[src/rtl/pic_rst_seq.sv]
// Clock-lock reset sequencer: qualifies a synchronised LOCKED, releases NCH reset domains in
// order, and generates a prescaled clock-enable once every domain is running.
module pic_rst_seq #(
    parameter int unsigned NCH       = 2,
    parameter int unsigned LOCK_CYC  = 16,
    parameter int unsigned STAGE_CYC = 8,
    parameter int unsigned CEN_DIV   = 4
) (
    input  logic           CLK,
    input  logic           RST,
    input  logic           LOCKED,
    input  logic           SWRST,
    output logic [NCH-1:0] RST_OUT,
    output logic           READY,
    output logic           CEN,
    output logic           LOCK_LOST,
    output logic [1:0]     STATE
);

    localparam int unsigned LW = (LOCK_CYC > 1) ? $clog2(LOCK_CYC) : 1;
    localparam int unsigned SW = (STAGE_CYC > 1) ? $clog2(STAGE_CYC) : 1;
    localparam int unsigned IW = (NCH > 1) ? $clog2(NCH) : 1;
    localparam int unsigned PW = (CEN_DIV > 1) ? $clog2(CEN_DIV) : 1;

    typedef enum logic [1:0] {
        StHold    = 2'd0,
        StRelease = 2'd1,
        StRun     = 2'd2
    } state_e;

    state_e         state_q, state_d;
    logic           lk_s1_q, lk_s_q;
    logic [LW-1:0]  lock_cnt_q, lock_cnt_d;
    logic [SW-1:0]  stage_cnt_q, stage_cnt_d;
    logic [IW-1:0]  idx_q, idx_d;
    logic [PW-1:0]  presc_q, presc_d;
    logic [NCH-1:0] rst_out_q, rst_out_d;
    logic           cen_q, cen_d;
    logic           lock_lost_q, lock_lost_d;
    logic           go_hold;

    always_ff @(posedge CLK or posedge RST) begin
        if (RST) begin
            lk_s1_q     <= 1'b0;
            lk_s_q      <= 1'b0;
            state_q     <= StHold;
            lock_cnt_q  <= '0;
            stage_cnt_q <= '0;
            idx_q       <= '0;
            presc_q     <= '0;
            rst_out_q   <= '1;
            cen_q       <= 1'b0;
            lock_lost_q <= 1'b0;
        end else begin
            lk_s1_q     <= LOCKED;
            lk_s_q      <= lk_s1_q;
            state_q     <= state_d;
            lock_cnt_q  <= lock_cnt_d;
            stage_cnt_q <= stage_cnt_d;
            idx_q       <= idx_d;
            presc_q     <= presc_d;
            rst_out_q   <= rst_out_d;
            cen_q       <= cen_d;
            lock_lost_q <= lock_lost_d;
        end
    end

    always_comb begin
        state_d     = state_q;
        lock_cnt_d  = lock_cnt_q;
        stage_cnt_d = stage_cnt_q;
        idx_d       = idx_q;
        presc_d     = presc_q;
        rst_out_d   = rst_out_q;
        cen_d       = 1'b0;
        lock_lost_d = lock_lost_q;
        go_hold     = 1'b0;

        if (SWRST && lk_s_q) begin
            lock_lost_d = 1'b0;
        end

        unique case (state_q)
            StHold: begin
                rst_out_d   = '1;
                stage_cnt_d = '0;
                idx_d       = '0;
                presc_d     = '0;
                if (SWRST || !lk_s_q) begin
                    lock_cnt_d = '0;
                end else if (lock_cnt_q == LW'(LOCK_CYC - 1)) begin
                    lock_cnt_d = '0;
                    state_d    = StRelease;
                end else begin
                    lock_cnt_d = lock_cnt_q + 1'b1;
                end
            end
            StRelease, StRun: begin
                // Lock loss outranks SWRST so a simultaneous request still flags the loss.
                if (!lk_s_q) begin
                    go_hold     = 1'b1;
                    lock_lost_d = 1'b1;
                end else if (SWRST) begin
                    go_hold = 1'b1;
                end else if (state_q == StRelease) begin
                    if (stage_cnt_q == SW'(STAGE_CYC - 1)) begin
                        stage_cnt_d = '0;
                        for (int i = 0; i < NCH; i++) begin
                            if (IW'(i) == idx_q) rst_out_d[i] = 1'b0;
                        end
                        if (idx_q == IW'(NCH - 1)) begin
                            idx_d   = '0;
                            state_d = StRun;
                        end else begin
                            idx_d = idx_q + 1'b1;
                        end
                    end else begin
                        stage_cnt_d = stage_cnt_q + 1'b1;
                    end
                end else begin
                    rst_out_d = '0;
                    if (presc_q == PW'(CEN_DIV - 1)) begin
                        presc_d = '0;
                        cen_d   = 1'b1;
                    end else begin
                        presc_d = presc_q + 1'b1;
                    end
                end
            end
            default: go_hold = 1'b1;
        endcase

        if (go_hold) begin
            state_d     = StHold;
            rst_out_d   = '1;
            lock_cnt_d  = '0;
            stage_cnt_d = '0;
            idx_d       = '0;
            presc_d     = '0;
            cen_d       = 1'b0;
        end
    end

    assign RST_OUT   = rst_out_q;
    assign READY     = (state_q == StRun);
    assign CEN       = cen_q;
    assign LOCK_LOST = lock_lost_q;
    assign STATE     = state_q;

endmodule
[config.mk]
export PLATFORM = asap7
export DESIGN_NAME = pic_rst_seq
export DESIGN_NICKNAME = d
export VERILOG_FILES = /design/src/rtl/pic_rst_seq.sv
export SDC_FILE = /design/constraint.sdc
export NUM_CORES = 1
export LEC_CHECK = 0
export BUFFER_PORTS_ARGS = -buffer_cell BUFx2_ASAP7_75t_R
export CORE_UTILIZATION = 45
export CORNER = TC
export CTS_BUF_LIST = BUFx8_ASAP7_75t_R
export DETAILED_ROUTE_END_ITERATION = 8
export PLACE_DENSITY = 0.77
export SYNTH_ARGS = -nofsm -noshare
export SYNTH_HDL_FRONTEND = slang
export SYNTH_SLANG_ARGS = --single-unit
[constraint.sdc]
# times in ps, capacitances in fF
create_clock -name CLK -period 310 [get_ports CLK]
set_input_delay 46.5 -clock CLK [delete_from_list [all_inputs] [get_ports CLK]]
set_output_delay 46.5 -clock CLK [all_outputs]
set_load 1 [all_outputs]
[asap7_excerpts/config.mk]
# From asap7/config.mk (excerpt)
# The design's config.mk overrides what is set with ?=.
export DONT_USE_CELLS          = *x1p*_ASAP7* *xp*_ASAP7*
export DONT_USE_CELLS          += SDF* ICG*
export IO_PLACER_H             ?= M4
export IO_PLACER_V             ?= M5
export PLACE_DENSITY ?= 0.60
export MIN_ROUTING_LAYER       ?= M2
export MIN_CLK_ROUTING_LAYER   ?= M4
export MAX_ROUTING_LAYER       ?= M7
[asap7_excerpts/tech.lef]
# From asap7/lef/asap7_tech_1x_201209.lef (excerpt)
LAYER M1
  TYPE ROUTING ;
  DIRECTION VERTICAL ;
  PITCH 0.036 ;
  WIDTH 0.018 ;
END M1
LAYER M2
  TYPE ROUTING ;
  DIRECTION HORIZONTAL ;
  WIDTH 0.018 ;
  PITCH 0.045 0.036 ;
END M2
LAYER M3
  TYPE ROUTING ;
  DIRECTION VERTICAL ;
  PITCH 0.036 ;
  WIDTH 0.018 ;
END M3
LAYER M4
  TYPE ROUTING ;
  DIRECTION HORIZONTAL ;
  PITCH 0.048 ;
  WIDTH 0.024 ;
END M4
LAYER M5
  TYPE ROUTING ;
  DIRECTION VERTICAL ;
  PITCH 0.048 ;
  WIDTH 0.024 ;
END M5
LAYER M6
  TYPE ROUTING ;
  DIRECTION HORIZONTAL ;
  PITCH 0.064 ;
  WIDTH 0.032 ;
END M6
LAYER M7
  TYPE ROUTING ;
  DIRECTION VERTICAL ;
  PITCH 0.064 ;
  WIDTH 0.032 ;
  TYPE ROUTING ;
  DIRECTION VERTICAL ;
END M7
# From asap7/lef/asap7sc7p5t_28_R_1x_220121a.lef (excerpt)
SITE asap7sc7p5t
  CLASS CORE ;
  SIZE 0.054 BY 0.270 ;
END asap7sc7p5t
[asap7_excerpts/setRC.tcl]
# From asap7/setRC.tcl (excerpt)
# Resistance in kohm and capacitance in fF, per um of wire. Final timing uses extracted values instead.
set_layer_rc -layer M2 -resistance 4.62311E-02 -capacitance 1.84542E-01
set_layer_rc -layer M3 -resistance 3.63251E-02 -capacitance 1.53955E-01
set_layer_rc -layer M4 -resistance 2.03083E-02 -capacitance 1.89434E-01
set_layer_rc -layer M5 -resistance 1.93005E-02 -capacitance 1.71593E-01
set_layer_rc -layer M6 -resistance 1.18619E-02 -capacitance 1.76146E-01
set_layer_rc -layer M7 -resistance 1.25311E-02 -capacitance 1.47030E-01
set_wire_rc -signal -resistance 3.23151E-02 -capacitance 1.73323E-01
set_wire_rc -clock -resistance 5.13971E-02 -capacitance 1.44549E-01
[asap7_excerpts/cells.lib]
/* Excerpt of the cell library that the flow read, with its values unchanged. It holds, for a
   selection of cell families, the type with the most total area after synthesis (run 1). It also
   covers part of the worst setup path after layout (run 1). Delay tables are given for some arcs of
   that path, cut to the rows and columns near its slews and loads. All files have the units and
   conditions of the first. Everything else is left out. */
/* asap7/lib/NLDM/asap7sc7p5t_AO_RVT_TT_nldm_211120.lib.gz */
library (asap7sc7p5t_AO_RVT_TT_nldm_211120) {
  delay_model : table_lookup;
  capacitive_load_unit (1,ff);
  leakage_power_unit : "1pW";
  time_unit : "1ps";
  voltage_unit : "1V";
  nom_temperature : 25;
  nom_voltage : 0.7;
  operating_conditions (PVT_0P7V_25C) {
    process : 1;
    temperature : 25;
    voltage : 0.7;
  }
  cell (AO21x1_ASAP7_75t_R) {
    area : 0.08748;
    leakage_power () {
      value : 121.333;
    }
    pin (Y) {
      direction : output;
      function : "(A1 * A2) + (B)";
      max_capacitance : 46.08;
    }
    pin (A1) {
      direction : input;
      capacitance : 0.556025;
    }
    pin (A2) {
      direction : input;
      capacitance : 0.57002;
    }
    pin (B) {
      direction : input;
      capacitance : 0.570737;
    }
  }
}
/* asap7/lib/NLDM/asap7sc7p5t_INVBUF_RVT_TT_nldm_220122.lib.gz */
library (asap7sc7p5t_INVBUF_RVT_TT_nldm_211120) {
  lu_table_template (delay_template_7x7_x1) {
    variable_1 : input_net_transition;
    variable_2 : total_output_net_capacitance;
  }
  cell (BUFx2_ASAP7_75t_R) {
    area : 0.0729;
    pin (Y) {
      direction : output;
      function : "A";
      max_capacitance : 92.16;
      timing () {
        related_pin : "A";
        timing_sense : positive_unate;
        timing_type : combinational;
        cell_fall (delay_template_7x7_x1) {
          index_1 ("10, 20");
          index_2 ("1.44, 2.88");
          values ( \
            "20.1543, 23.2247", \
            "23.8343, 26.8191" \
          );
        }
      }
    }
    pin (A) {
      direction : input;
      capacitance : 0.534279;
    }
  }
  cell (INVx1_ASAP7_75t_R) {
    area : 0.04374;
    leakage_power () {
      value : 51.1588;
    }
    pin (Y) {
      direction : output;
      function : "!A";
      max_capacitance : 46.08;
      timing () {
        related_pin : "A";
        timing_sense : negative_unate;
        timing_type : combinational;
        cell_fall (delay_template_7x7_x1) {
          index_1 ("20, 40, 80, 160");
          index_2 ("0.72, 1.44, 2.88");
          values ( \
            "10.1061, 13.3743, 18.4017", \
            "13.269, 17.8226, 24.5832", \
            "17.3575, 23.7179, 33.1966", \
            "22.5185, 31.2389, 44.3655" \
          );
        }
      }
    }
    pin (A) {
      direction : input;
      capacitance : 0.619928;
    }
  }
}
/* asap7/lib/NLDM/asap7sc7p5t_SEQ_RVT_TT_nldm_220123.lib */
library (asap7sc7p5t_SEQ_RVT_TT_nldm_220123) {
  lu_table_template (delay_template_7x7) {
    variable_1 : input_net_transition;
    variable_2 : total_output_net_capacitance;
  }
  cell (DFFASRHQNx1_ASAP7_75t_R) {
    area : 0.37908;
    leakage_power () {
      value : 288.555;
    }
    pin (QN) {
      direction : output;
      function : "IQN";
      max_capacitance : 46.08;
      timing () {
        related_pin : "CLK";
        timing_sense : non_unate;
        timing_type : rising_edge;
        cell_fall (delay_template_7x7) {
          index_1 ("10, 20");
          index_2 ("2.88, 5.76, 11.52, 23.04");
          values ( \
            "68.9454, 82.3745, 103.994, 142.767", \
            "72.3062, 85.7377, 107.359, 146.133" \
          );
        }
      }
    }
    pin (CLK) {
      direction : input;
      capacitance : 0.462899;
    }
    pin (D) {
      direction : input;
      capacitance : 0.561679;
    }
    pin (RESETN) {
      direction : input;
      capacitance : 0.73979;
    }
    pin (SETN) {
      direction : input;
      capacitance : 1.07945;
    }
    ff (IQN,IQNN) {
      clear : "!SETN";
      clocked_on : "CLK";
      next_state : "!D";
      preset : "!RESETN";
    }
  }
}
/* asap7/lib/NLDM/asap7sc7p5t_SIMPLE_RVT_TT_nldm_211120.lib.gz */
library (asap7sc7p5t_SIMPLE_RVT_TT_nldm_211120) {
  lu_table_template (delay_template_7x7_x1) {
    variable_1 : input_net_transition;
    variable_2 : total_output_net_capacitance;
  }
  cell (AND3x1_ASAP7_75t_R) {
    area : 0.08748;
    leakage_power () {
      value : 100.76;
    }
    pin (Y) {
      direction : output;
      function : "(A * B * C)";
      max_capacitance : 46.08;
    }
    pin (A) {
      direction : input;
      capacitance : 0.589755;
    }
    pin (B) {
      direction : input;
      capacitance : 0.553015;
    }
    pin (C) {
      direction : input;
      capacitance : 0.55229;
    }
  }
  cell (NAND2x1_ASAP7_75t_R) {
    area : 0.08748;
    leakage_power () {
      value : 91.2355;
    }
    pin (Y) {
      direction : output;
      function : "(!A) + (!B)";
      max_capacitance : 46.08;
      timing () {
        related_pin : "A";
        timing_sense : negative_unate;
        timing_type : combinational;
        cell_rise (delay_template_7x7_x1) {
          index_1 ("80, 160");
          index_2 ("2.88, 5.76");
          values ( \
            "43.9521, 58.3469", \
            "60.5689, 80.4883" \
          );
        }
      }
    }
    pin (A) {
      direction : input;
      capacitance : 0.990183;
    }
    pin (B) {
      direction : input;
      capacitance : 0.990331;
    }
  }
}
The excerpt's cells in the synthesized netlist (run 1)
{"lib_cell": "DFFASRHQNx1", "n": 18, "area_um2": 6.823}
{"lib_cell": "INVx1", "n": 17, "area_um2": 0.744}
{"lib_cell": "AND3x1", "n": 8, "area_um2": 0.700}
{"lib_cell": "AO21x1", "n": 8, "area_um2": 0.700}
{"lib_cell": "NAND2x1", "n": 8, "area_um2": 0.700}
{"lib_cell": "types not in the excerpt (21)", "n": 37, "area_um2": 4.068}
{"lib_cell": "total", "n": 96, "area_um2": 13.734}

Cell delays on the worst setup path of the routed design (run 1)
Loads are pin plus wire capacitance. Wire resistance can move a delay away from a plain table lookup.
{"block": "layout_path_start", "kind": "flip-flop to output port", "launch_clk_at_ps": 43.5}
{"lib_cell": "DFFASRHQNx1", "pins": "CLK->QN", "edge_in_out": "rise->fall", "wire_delay_in_ps": 0.0, "input_slew_ps": 14.1, "fanout": 12, "load_cap_fF": 9.54, "arc_delay_ps": 97.5, "out_arrival_ps": 141.1}
{"lib_cell": "NAND2x1", "pins": "A->Y", "edge_in_out": "fall->rise", "wire_delay_in_ps": 0.8, "input_slew_ps": 84.9, "fanout": 5, "load_cap_fF": 3.76, "arc_delay_ps": 49.4, "out_arrival_ps": 191.2}
{"lib_cell": "INVx1", "pins": "A->Y", "edge_in_out": "rise->fall", "wire_delay_in_ps": 0.3, "input_slew_ps": 56.2, "fanout": 1, "load_cap_fF": 0.59, "arc_delay_ps": 14.0, "out_arrival_ps": 205.5}
{"lib_cell": "BUFx2", "pins": "A->Y", "edge_in_out": "fall->fall", "wire_delay_in_ps": 0.0, "input_slew_ps": 15.5, "fanout": 1, "load_cap_fF": 1.13, "arc_delay_ps": 21.5, "out_arrival_ps": 227.1}
{"block": "layout_path_end", "t_arrival_ps": 227.2, "t_required_ps": 263.5, "setup_slack_ps": 36.3}

==> impl_metrics.toml, run 1 <==
[synth]
ys.flop_type = "DFFASRHQNx1"
synth_area_leaders = "DFFASRHQNx1 50%, INVx1 5.4%, AND3x1 5.1%"
synth_top_cell_by_area = "DFFASRHQNx1"
ys_ff_latch = 18
syn_inst = 96
yosysSeqAreaShare_pct = 49.7
synth_cell_types = 26
async_flop_share_pct = 100
synth.most_common_cell = "DFFASRHQNx1"
yosysWarnings = 1
syn_area_um2 = 13.7
yosysTopAreaCellShare_pct = 49.7
synthTopCellsByCount = "18 x DFFASRHQNx1, 17 x INVx1, 8 x AND3x1, 8 x AO21x1, 8 x NAND2x1"
postSynthAreaPerCell_um2 = 0.143

[run_status]
status = "finished, final reports clean"

[critical_path]
rrSetupSlack_ps = 72
critPathCaptureType = "output port"
rr_endpoint = "RST_OUT[0]"
path_class = "reg -> out"
cp.required_ps = 264
max_stage_delay_ps = 98
r2r_cells = 4
cpLargestDelayFamily = "flip-flops"
r2r-start = "STATE[0]"
crit_slowest_cell = "DFFASRHQNx1"
worstPathArrival_ps = 227
crit_chain = "NAND2x1 -> INVx1 -> BUFx2"
cp_num_buf_inv = 2
start_kind = "flop"
crit_fanout = 12

[timing]
finalSetupViolCount = 0
skew_ps = 1.52
max_freq_mhz = 3650
post-route-min-period_ps = 274
fin_ws_ps = 36.3
drv_slew = 0
maxSlewHeadroom_pct = 69.1
rsz0062_at_grt = "no"
worstMarginPinSlew_ps = 99.0
fin_setup_tns_ps = 0
timing.hold.ws_ps = 3.31
min_period_over_period_pct = 88.3
hold_viol = 0

[cts]
cts_root_buffer = "BUFx8"
cts_setup_buffers = 0
cts_resized = 0
htreeDepth = 1
cts_buffer_depth = 2
cts.sinks = 18
clk_latency_ps = 44
cts_tree = "done"
hold_buffers = 0
path_clk_slew_ps = 14
cts_buffers = 3

[die]
die_y_um = 7.52
row_count = 20
io_pins = 11
die-width_um = 7.52
design.core.area_um2 = 29.5
initial_utilization_pct = 46.6
dieArea_um2 = 56.6

[worst_hold_path]
hold_depth = 1
hold_path.class = "in -> reg"
whs_endpoint = "lk_s1_q"
worstHoldStart = "LOCKED"

[detailed_routing]
drt_iter0_drc = 30
vias = 951
wl_per_cell_um = 1.30
wirelength_um = 217
remaining_drc_errors = 0
via_per_inst = 5.69
antenna_left = 0
dr.pass1.iters = 4

[placed_design]
dpl.hpwl_um = 167
pre_cts_ws_ps = 72.6
place_congestion = 0.480
io_buffers = 10

[power_and_ir_drop]
p_leak_nw = 12.3
total_power_uw = 117
power.density_nw_per_um2 = 6880
ir_drop_mv = 3.52

[layout]
syn2layout_area_growth_pct = 24.1
num_antenna_cells = 0
num-nets-final = 132
layout-drive-gt1-share_pct = 26.0

[global_routing]
grt_overflow_total = 0
grt_max_degree = 19
grt_first_pass_wirelength_um = 365
grt.total_usage_pct = 4.86
first_global_vias = 897

[flow_run]
max-cap-violations = 0
[through the flow]
stage	cells	utilization [%]	area, um^2
final	167	57.9	17.0
after global routing	167	57.9	17.0
after CTS	167	57.9	17.0
after detailed placement	163	55.5	16.3
after global placement	163	55.5	16.3
after floorplan	113	-	14.5
[worst max path at each step]
stage / startpoint / end / slack, ps / cells after the start
floorplan: lk_s_q / stage_cnt_q[1] / 103 / 4
global placement: STATE[0] / RST_OUT[0] / 76 / 4
detailed placement: STATE[0] / RST_OUT[0] / 73 / 4
CTS: STATE[0] / READY / 37 / 3
global route: STATE[0] / READY / 29 / 3
finish: STATE[0] / READY / 36 / 3
[sequential cells by signal (all words and copies together) (netlist names)]
signal	cells
lock_cnt_q	4
stage_cnt_q	3
RST_OUT	2
STATE	2
presc_q	2
CEN	1
LOCK_LOST	1
idx_q	1
lk_s1_q	1
lk_s_q	1
[power by group]
part | internal, mW | switching [mW] | total (mW)
combinational | 0.00246 | 0.00514 | 0.00760
sequential | 0.0428 | 0.000766 | 0.0436
clock | 0.0436 | 0.0224 | 0.0661
[cell usage in the layout, fill, tap and decap left out, types with 3 or more instances in the layout]
cell type,count
TIEHIx1,18
AND3x1,8
DFFASRHQNx1,18
BUFx2,10
NOR2x1,5
BUFx8,4
AO32x1,4
AO21x1,8
INVx1,17
NAND2x1,8
OA21x2,3
[cell type report]
class	count	area [um^2]
inverter	19	0.860
tap	40	1.17
multi-input combinational	56	5.80
timing repair buffer	12	0.904
clock buffer	4	0.700
sequential	18	6.82
fill	154	12.4
tie	18	0.787
[cell families (layout without fill, tap and decap cells)]
family / after synthesis / after routing / share of synthesized area [%]
buffers and inverters: 21 / 35 / 7.75
DFF: 18 / 18 / 49.7
AOI/OAI and AO/OA: 22 / 22 / 17.7
and+or+nand+nor: 34 / 34 / 24.5
other: 1 / 18 / 0.318
[layer usage]
| metal | global-route usage (%) | vias to the layer above | wire [um] | part of all wire, % |
|---|---|---|---|---|
| M1 | - | 366 | - | - |
| M2 | 10.1 | 537 | 76 | 35 |
| M3 | 9.89 | 39 | 117 | 54 |
| M4 | 1.94 | 9 | 18 | 8.3 |
| M5 | 1.91 | 0 | 5 | 2.3 |
| M6 | 0 | 0 | 0 | 0 |
| M7 | 0 | - | 0 | 0 |
No activity file was read; power rests on OpenSTA's default activity.
==> run 2, diff against run 1 <==
--- a/config.mk
+++ b/config.mk
@@ -10,6 +10,7 @@
 export CORNER = TC
 export CTS_BUF_LIST = BUFx8_ASAP7_75t_R
 export DETAILED_ROUTE_END_ITERATION = 8
+export MAX_ROUTING_LAYER = M5
 export PLACE_DENSITY = 0.77
 export SYNTH_ARGS = -nofsm -noshare
 export SYNTH_HDL_FRONTEND = slang
==> constraint.sdc (replaced) <==
# times in ps, capacitances in fF
create_clock -name CLK -period 310 [get_ports CLK]
set_input_delay 46.5 -clock CLK [delete_from_list [all_inputs] [get_ports CLK]]
set_output_delay 46.5 -clock CLK [all_outputs]
set_load 2 [all_outputs]
==> impl_metrics.toml, run 2 (synthesized netlist as in run 1, its figures left out) <==
[run_status]
status = "finished, final reports clean"

[die]
design.core.area_um2 = 29.5
die_y_um = 7.52
io_pins = 11
initial_utilization_pct = 46.6
die-width_um = 7.52
dieArea_um2 = 56.6
row_count = 20

[placed_design]
dpl.hpwl_um = 171
io_buffers = 10
dpl_cell_area_um2 = 16.3
place_congestion = 0.525

[timing]
fin_setup_tns_ps = 0
finalSetupViolCount = 0
rsz0062_at_grt = "no"
drv_slew = 0
skew_ps = 1.67
hold_viol = 0
timing.hold.ws_ps = 3.22
min_period_over_period_pct = 89.1
post-route-min-period_ps = 276
worstMarginPinSlew_ps = 157
maxSlewHeadroom_pct = 50.9
max_freq_mhz = 3620

[worst_hold_path]
hold_path.class = "in -> reg"
hold_depth = 1

[detailed_routing]
vias = 952
remaining_drc_errors = 0
dr.pass1.iters = 2
wl_per_cell_um = 1.37
drt_iter0_drc = 55
wirelength_um = 228
via_per_inst = 5.73
antenna_left = 0

[global_routing]
grt_overflow_total = 0
grt_first_pass_wirelength_um = 388
first_global_vias = 915
grt.total_usage_pct = 6.86
grt_max_degree = 19

[power_and_ir_drop]
ir_drop_mv = 4.16
internal_power_uw = 88.7
p_switching_uw = 29.1
p_leak_nw = 12.2
total_power_uw = 118
p_seq_share_pct = 37.0
clockPowerShare_pct = 56.8
switching_share_pct = 24.7
power.density_nw_per_um2 = 6940
power_frac_comb_pct = 6.2

[critical_path]
rrSetupSlack_ps = 72
r2r-start = "STATE[0]"
path_class = "reg -> out"
cp.required_ps = 264
crit_end = "READY"
crit_fanout = 12
rr_endpoint = "RST_OUT[0]"
start_kind = "flop"
critPathCaptureType = "output port"
worstPathArrival_ps = 230
startpoint = "STATE[0]"
r2r_cells = 4

[layout]
fin_area_um2 = 17.0
syn2layout_area_growth_pct = 23.5
largest_reg_flops = 4
num_antenna_cells = 0
layout-drive-gt1-share_pct = 25.4
reg.largest.list = "lock_cnt_q: 4 flops, stage_cnt_q: 3 flops"
top_register = "lock_cnt_q"
num-nets-final = 131
layout_common_cells = "18 x DFFASRHQNx1, 18 x TIEHIx1, 17 x INVx1, 10 x BUFx2"

[cts]
cts_setup_buffers = 0
hold_buffers = 0
clk_latency_ps = 45
htreeDepth = 1
cts_buffer_depth = 2
cts.sinks = 18
cts_resized = 0
path_clk_slew_ps = 14
cts_buffers = 3
cts_root_buffer = "BUFx8"
cts_tree = "done"

[flow_run]
max-cap-violations = 0
-- run 2: changes by cell type in the layout (fill, tap and decap cells not counted), sizes merged --
| cell | delta |
|---|---|
| BUF | -1 |
-- run 2: power by group through the flow --
stage / clock network [mW] / registers [mW] / logic, mW
2_1_floorplan: 0 / 0.0445 / 0.00584
3_3_place_gp: 0 / 0.0445 / 0.00719
3_5_place_dp: 0 / 0.0446 / 0.00729
4_1_cts: 0.0673 / 0.0436 / 0.00732
5_1_grt: 0.0697 / 0.0436 / 0.00787
6_report: 0.0668 / 0.0436 / 0.00734
-- run 2: how the worst min path moves through the flow --
stage,end,startpoint
final,lk_s1_q,LOCKED
after CTS,lk_s1_q,LOCKED
after detailed placement,lk_s_q,lk_s1_q
after floorplan,lk_s1_q,LOCKED
after global routing,lk_s1_q,LOCKED
after global placement,lk_s_q,lk_s1_q
-- run 2: worst max-delay path, cell delays in order (launching register included) --
cell and delay (ps):
DFFASRHQNx1 97, NAND2x1 50, INVx1 14, BUFx2 23
-- run 2: layout make-up --
class / count / area (um^2)
Fill cell: 158 / 12.5
Sequential cell: 18 / 6.82
Multi-Input combinational cell: 56 / 5.80
Tap cell: 40 / 1.17
Inverter: 19 / 0.860
Timing Repair Buffer: 11 / 0.816
Tie cell: 18 / 0.787
Clock buffer: 4 / 0.700
-- run 2: metal layers --
metal	up-vias	track usage [%]	wire length (um)
M7	-	-	0
M1	364	-	-
M3	39	11.0	120
M5	0	2.42	8
M4	11	1.37	15
M2	538	10.9	84
M6	0	-	0
-- run 2: metrics by stage --
step / setup slack [ps] / util (%) / std cells
6_report: 33.8 / 57.6 / 166
3_3_place_gp: 76.3 / 55.2 / 162
5_1_grt: 25.1 / 57.6 / 166
3_5_place_dp: 73.6 / 55.2 / 162
2_1_floorplan: 103 / - / 113
4_1_cts: 34.3 / 57.6 / 166
==> run 3, diff against run 2 <==
--- a/config.mk
+++ b/config.mk
@@ -11,7 +11,7 @@
 export CTS_BUF_LIST = BUFx8_ASAP7_75t_R
 export DETAILED_ROUTE_END_ITERATION = 8
 export MAX_ROUTING_LAYER = M5
-export PLACE_DENSITY = 0.77
+export PLACE_DENSITY_LB_ADDON = 0.3
 export SYNTH_ARGS = -nofsm -noshare
 export SYNTH_HDL_FRONTEND = slang
 export SYNTH_SLANG_ARGS = --single-unit
==> impl_metrics.toml, run 3 (synthesized netlist as in run 1, its figures left out) <==
[die]
die_y_um = 7.52
row_count = 20
die-width_um = 7.52
design.core.area_um2 = 29.5
dieArea_um2 = 56.6
initial_utilization_pct = 46.6
io_pins = 11

[critical_path]
rrSetupSlack_ps = 71
rr_endpoint = "RST_OUT[0]"
crit_fanout = 12
worstPathArrival_ps = 229
critPathCaptureType = "output port"
r2r_cells = 4
path_class = "reg -> out"
cp.required_ps = 264
start_kind = "flop"
startpoint = "STATE[0]"
r2r-start = "STATE[0]"

[timing]
min_period_over_period_pct = 88.8
rsz0062_at_grt = "no"
hold_viol = 0
fin_setup_tns_ps = 0
post-route-min-period_ps = 275
drv_slew = 0
worstMarginPinSlew_ps = 160
skew_ps = 1.38
maxSlewHeadroom_pct = 50.0
max_freq_mhz = 3630
finalSetupViolCount = 0

[layout]
num_antenna_cells = 0
largest_reg_flops = 4
num-nets-final = 131
layout_common_cells = "18 x DFFASRHQNx1, 18 x TIEHIx1, 17 x INVx1, 10 x BUFx2"
seqCellArea_um2 = 6.82
layout-drive-gt1-share_pct = 24.8
fillers = 167
syn2layout_area_growth_pct = 22.2
multi_input_area_um2 = 5.80
fin_cells = 165
top_register = "lock_cnt_q"
reg.largest.list = "lock_cnt_q: 4 flops, stage_cnt_q: 3 flops"

[detailed_routing]
wirelength_um = 216
dr.pass1.iters = 2
drt_iter0_drc = 55
via_per_inst = 5.64
antenna_left = 0
vias = 930
remaining_drc_errors = 0
wl_per_cell_um = 1.31

[cts]
cts_root_buffer = "BUFx8"
cts_tree = "done"
cts_resized = 0
hold_buffers = 0
path_clk_slew_ps = 14
cts_setup_buffers = 0
cts_buffer_depth = 2
cts.sinks = 18
htreeDepth = 1
clk_latency_ps = 44
cts_buffers = 3

[worst_hold_path]
worstHoldStart = "LOCKED"
hold_path.class = "in -> reg"
hold_depth = 1
whs_endpoint = "lk_s1_q"

[placed_design]
dpl.hpwl_um = 166
place_congestion = 0.544
io_buffers = 10
dp_cells = 162

[global_routing]
grt_max_degree = 19
grt_first_pass_wirelength_um = 368
grt.total_usage_pct = 6.59
grt_overflow_total = 0
first_global_vias = 855

[power_and_ir_drop]
p_leak_nw = 12.0
power.density_nw_per_um2 = 6270
ir_drop_mv = 3.62

[run_status]
status = "finished, final reports clean"

[flow_run]
max-cap-violations = 0
==> run 3: changes by cell type in the layout (fill, tap and decap cells not counted), sizes merged <==
cell / delta
BUF: -1
==> run 3: worst max path at each step <==
stage                     endpoint  slack (ps)  depth (start not counted)
floorplan           stage_cnt_q[1]         103                          4
global placement        RST_OUT[0]          75                          4
detailed placement      RST_OUT[0]          70                          4
CTS                          READY          34                          3
global route                 READY          26                          3
finish                       READY          35                          3
==> run 3: cell type report <==
class	count	share of cell area (%)
Tie cell	18	4.69
Sequential cell	18	40.7
Inverter	19	5.13
Tap cell	40	6.95
Multi-Input combinational cell	56	34.6
Clock buffer	3	3.13
Timing Repair Buffer	11	4.87
==> run 3: worst max-delay path, stage by stage (launching register included) <==
cell	delay [ps]
DFFASRHQNx1	98
NAND2x1	49
INVx1	14
BUFx2	24
==> run 3: per-stage QoR <==
step	total power [mW]	area [um^2]	setup slack (ps)	hold WS [ps]	util (%)
2_1_floorplan	0.0503	14.5	103	36.1	-
3_3_place_gp	0.0517	16.3	75.4	47.5	55.2
3_5_place_dp	0.0519	16.3	70.1	48.1	55.2
4_1_cts	0.105	16.8	34.5	3.97	57.0
5_1_grt	0.109	16.8	26.2	2.16	57.0
6_report	0.105	16.8	34.8	3.94	57.0
==> run 3: report_power, final <==
group          switching, mW  internal (mW)  leakage (nW)  total (mW)
clock network         0.0212         0.0329         0.716      0.0542
logic                0.00515        0.00220          8.48     0.00736
registers           0.000767         0.0428          2.76      0.0436
total                 0.0272         0.0780          12.0       0.105
==> run 3: layer usage <==
metal,wire length [um],part of all wire (%),global-route usage (%)
M2,81,38,10.5
M3,109,50,9.95
M4,19,8.8,2.30
M5,6,2.8,2.13
M6,0,0,-
M7,0,0,-
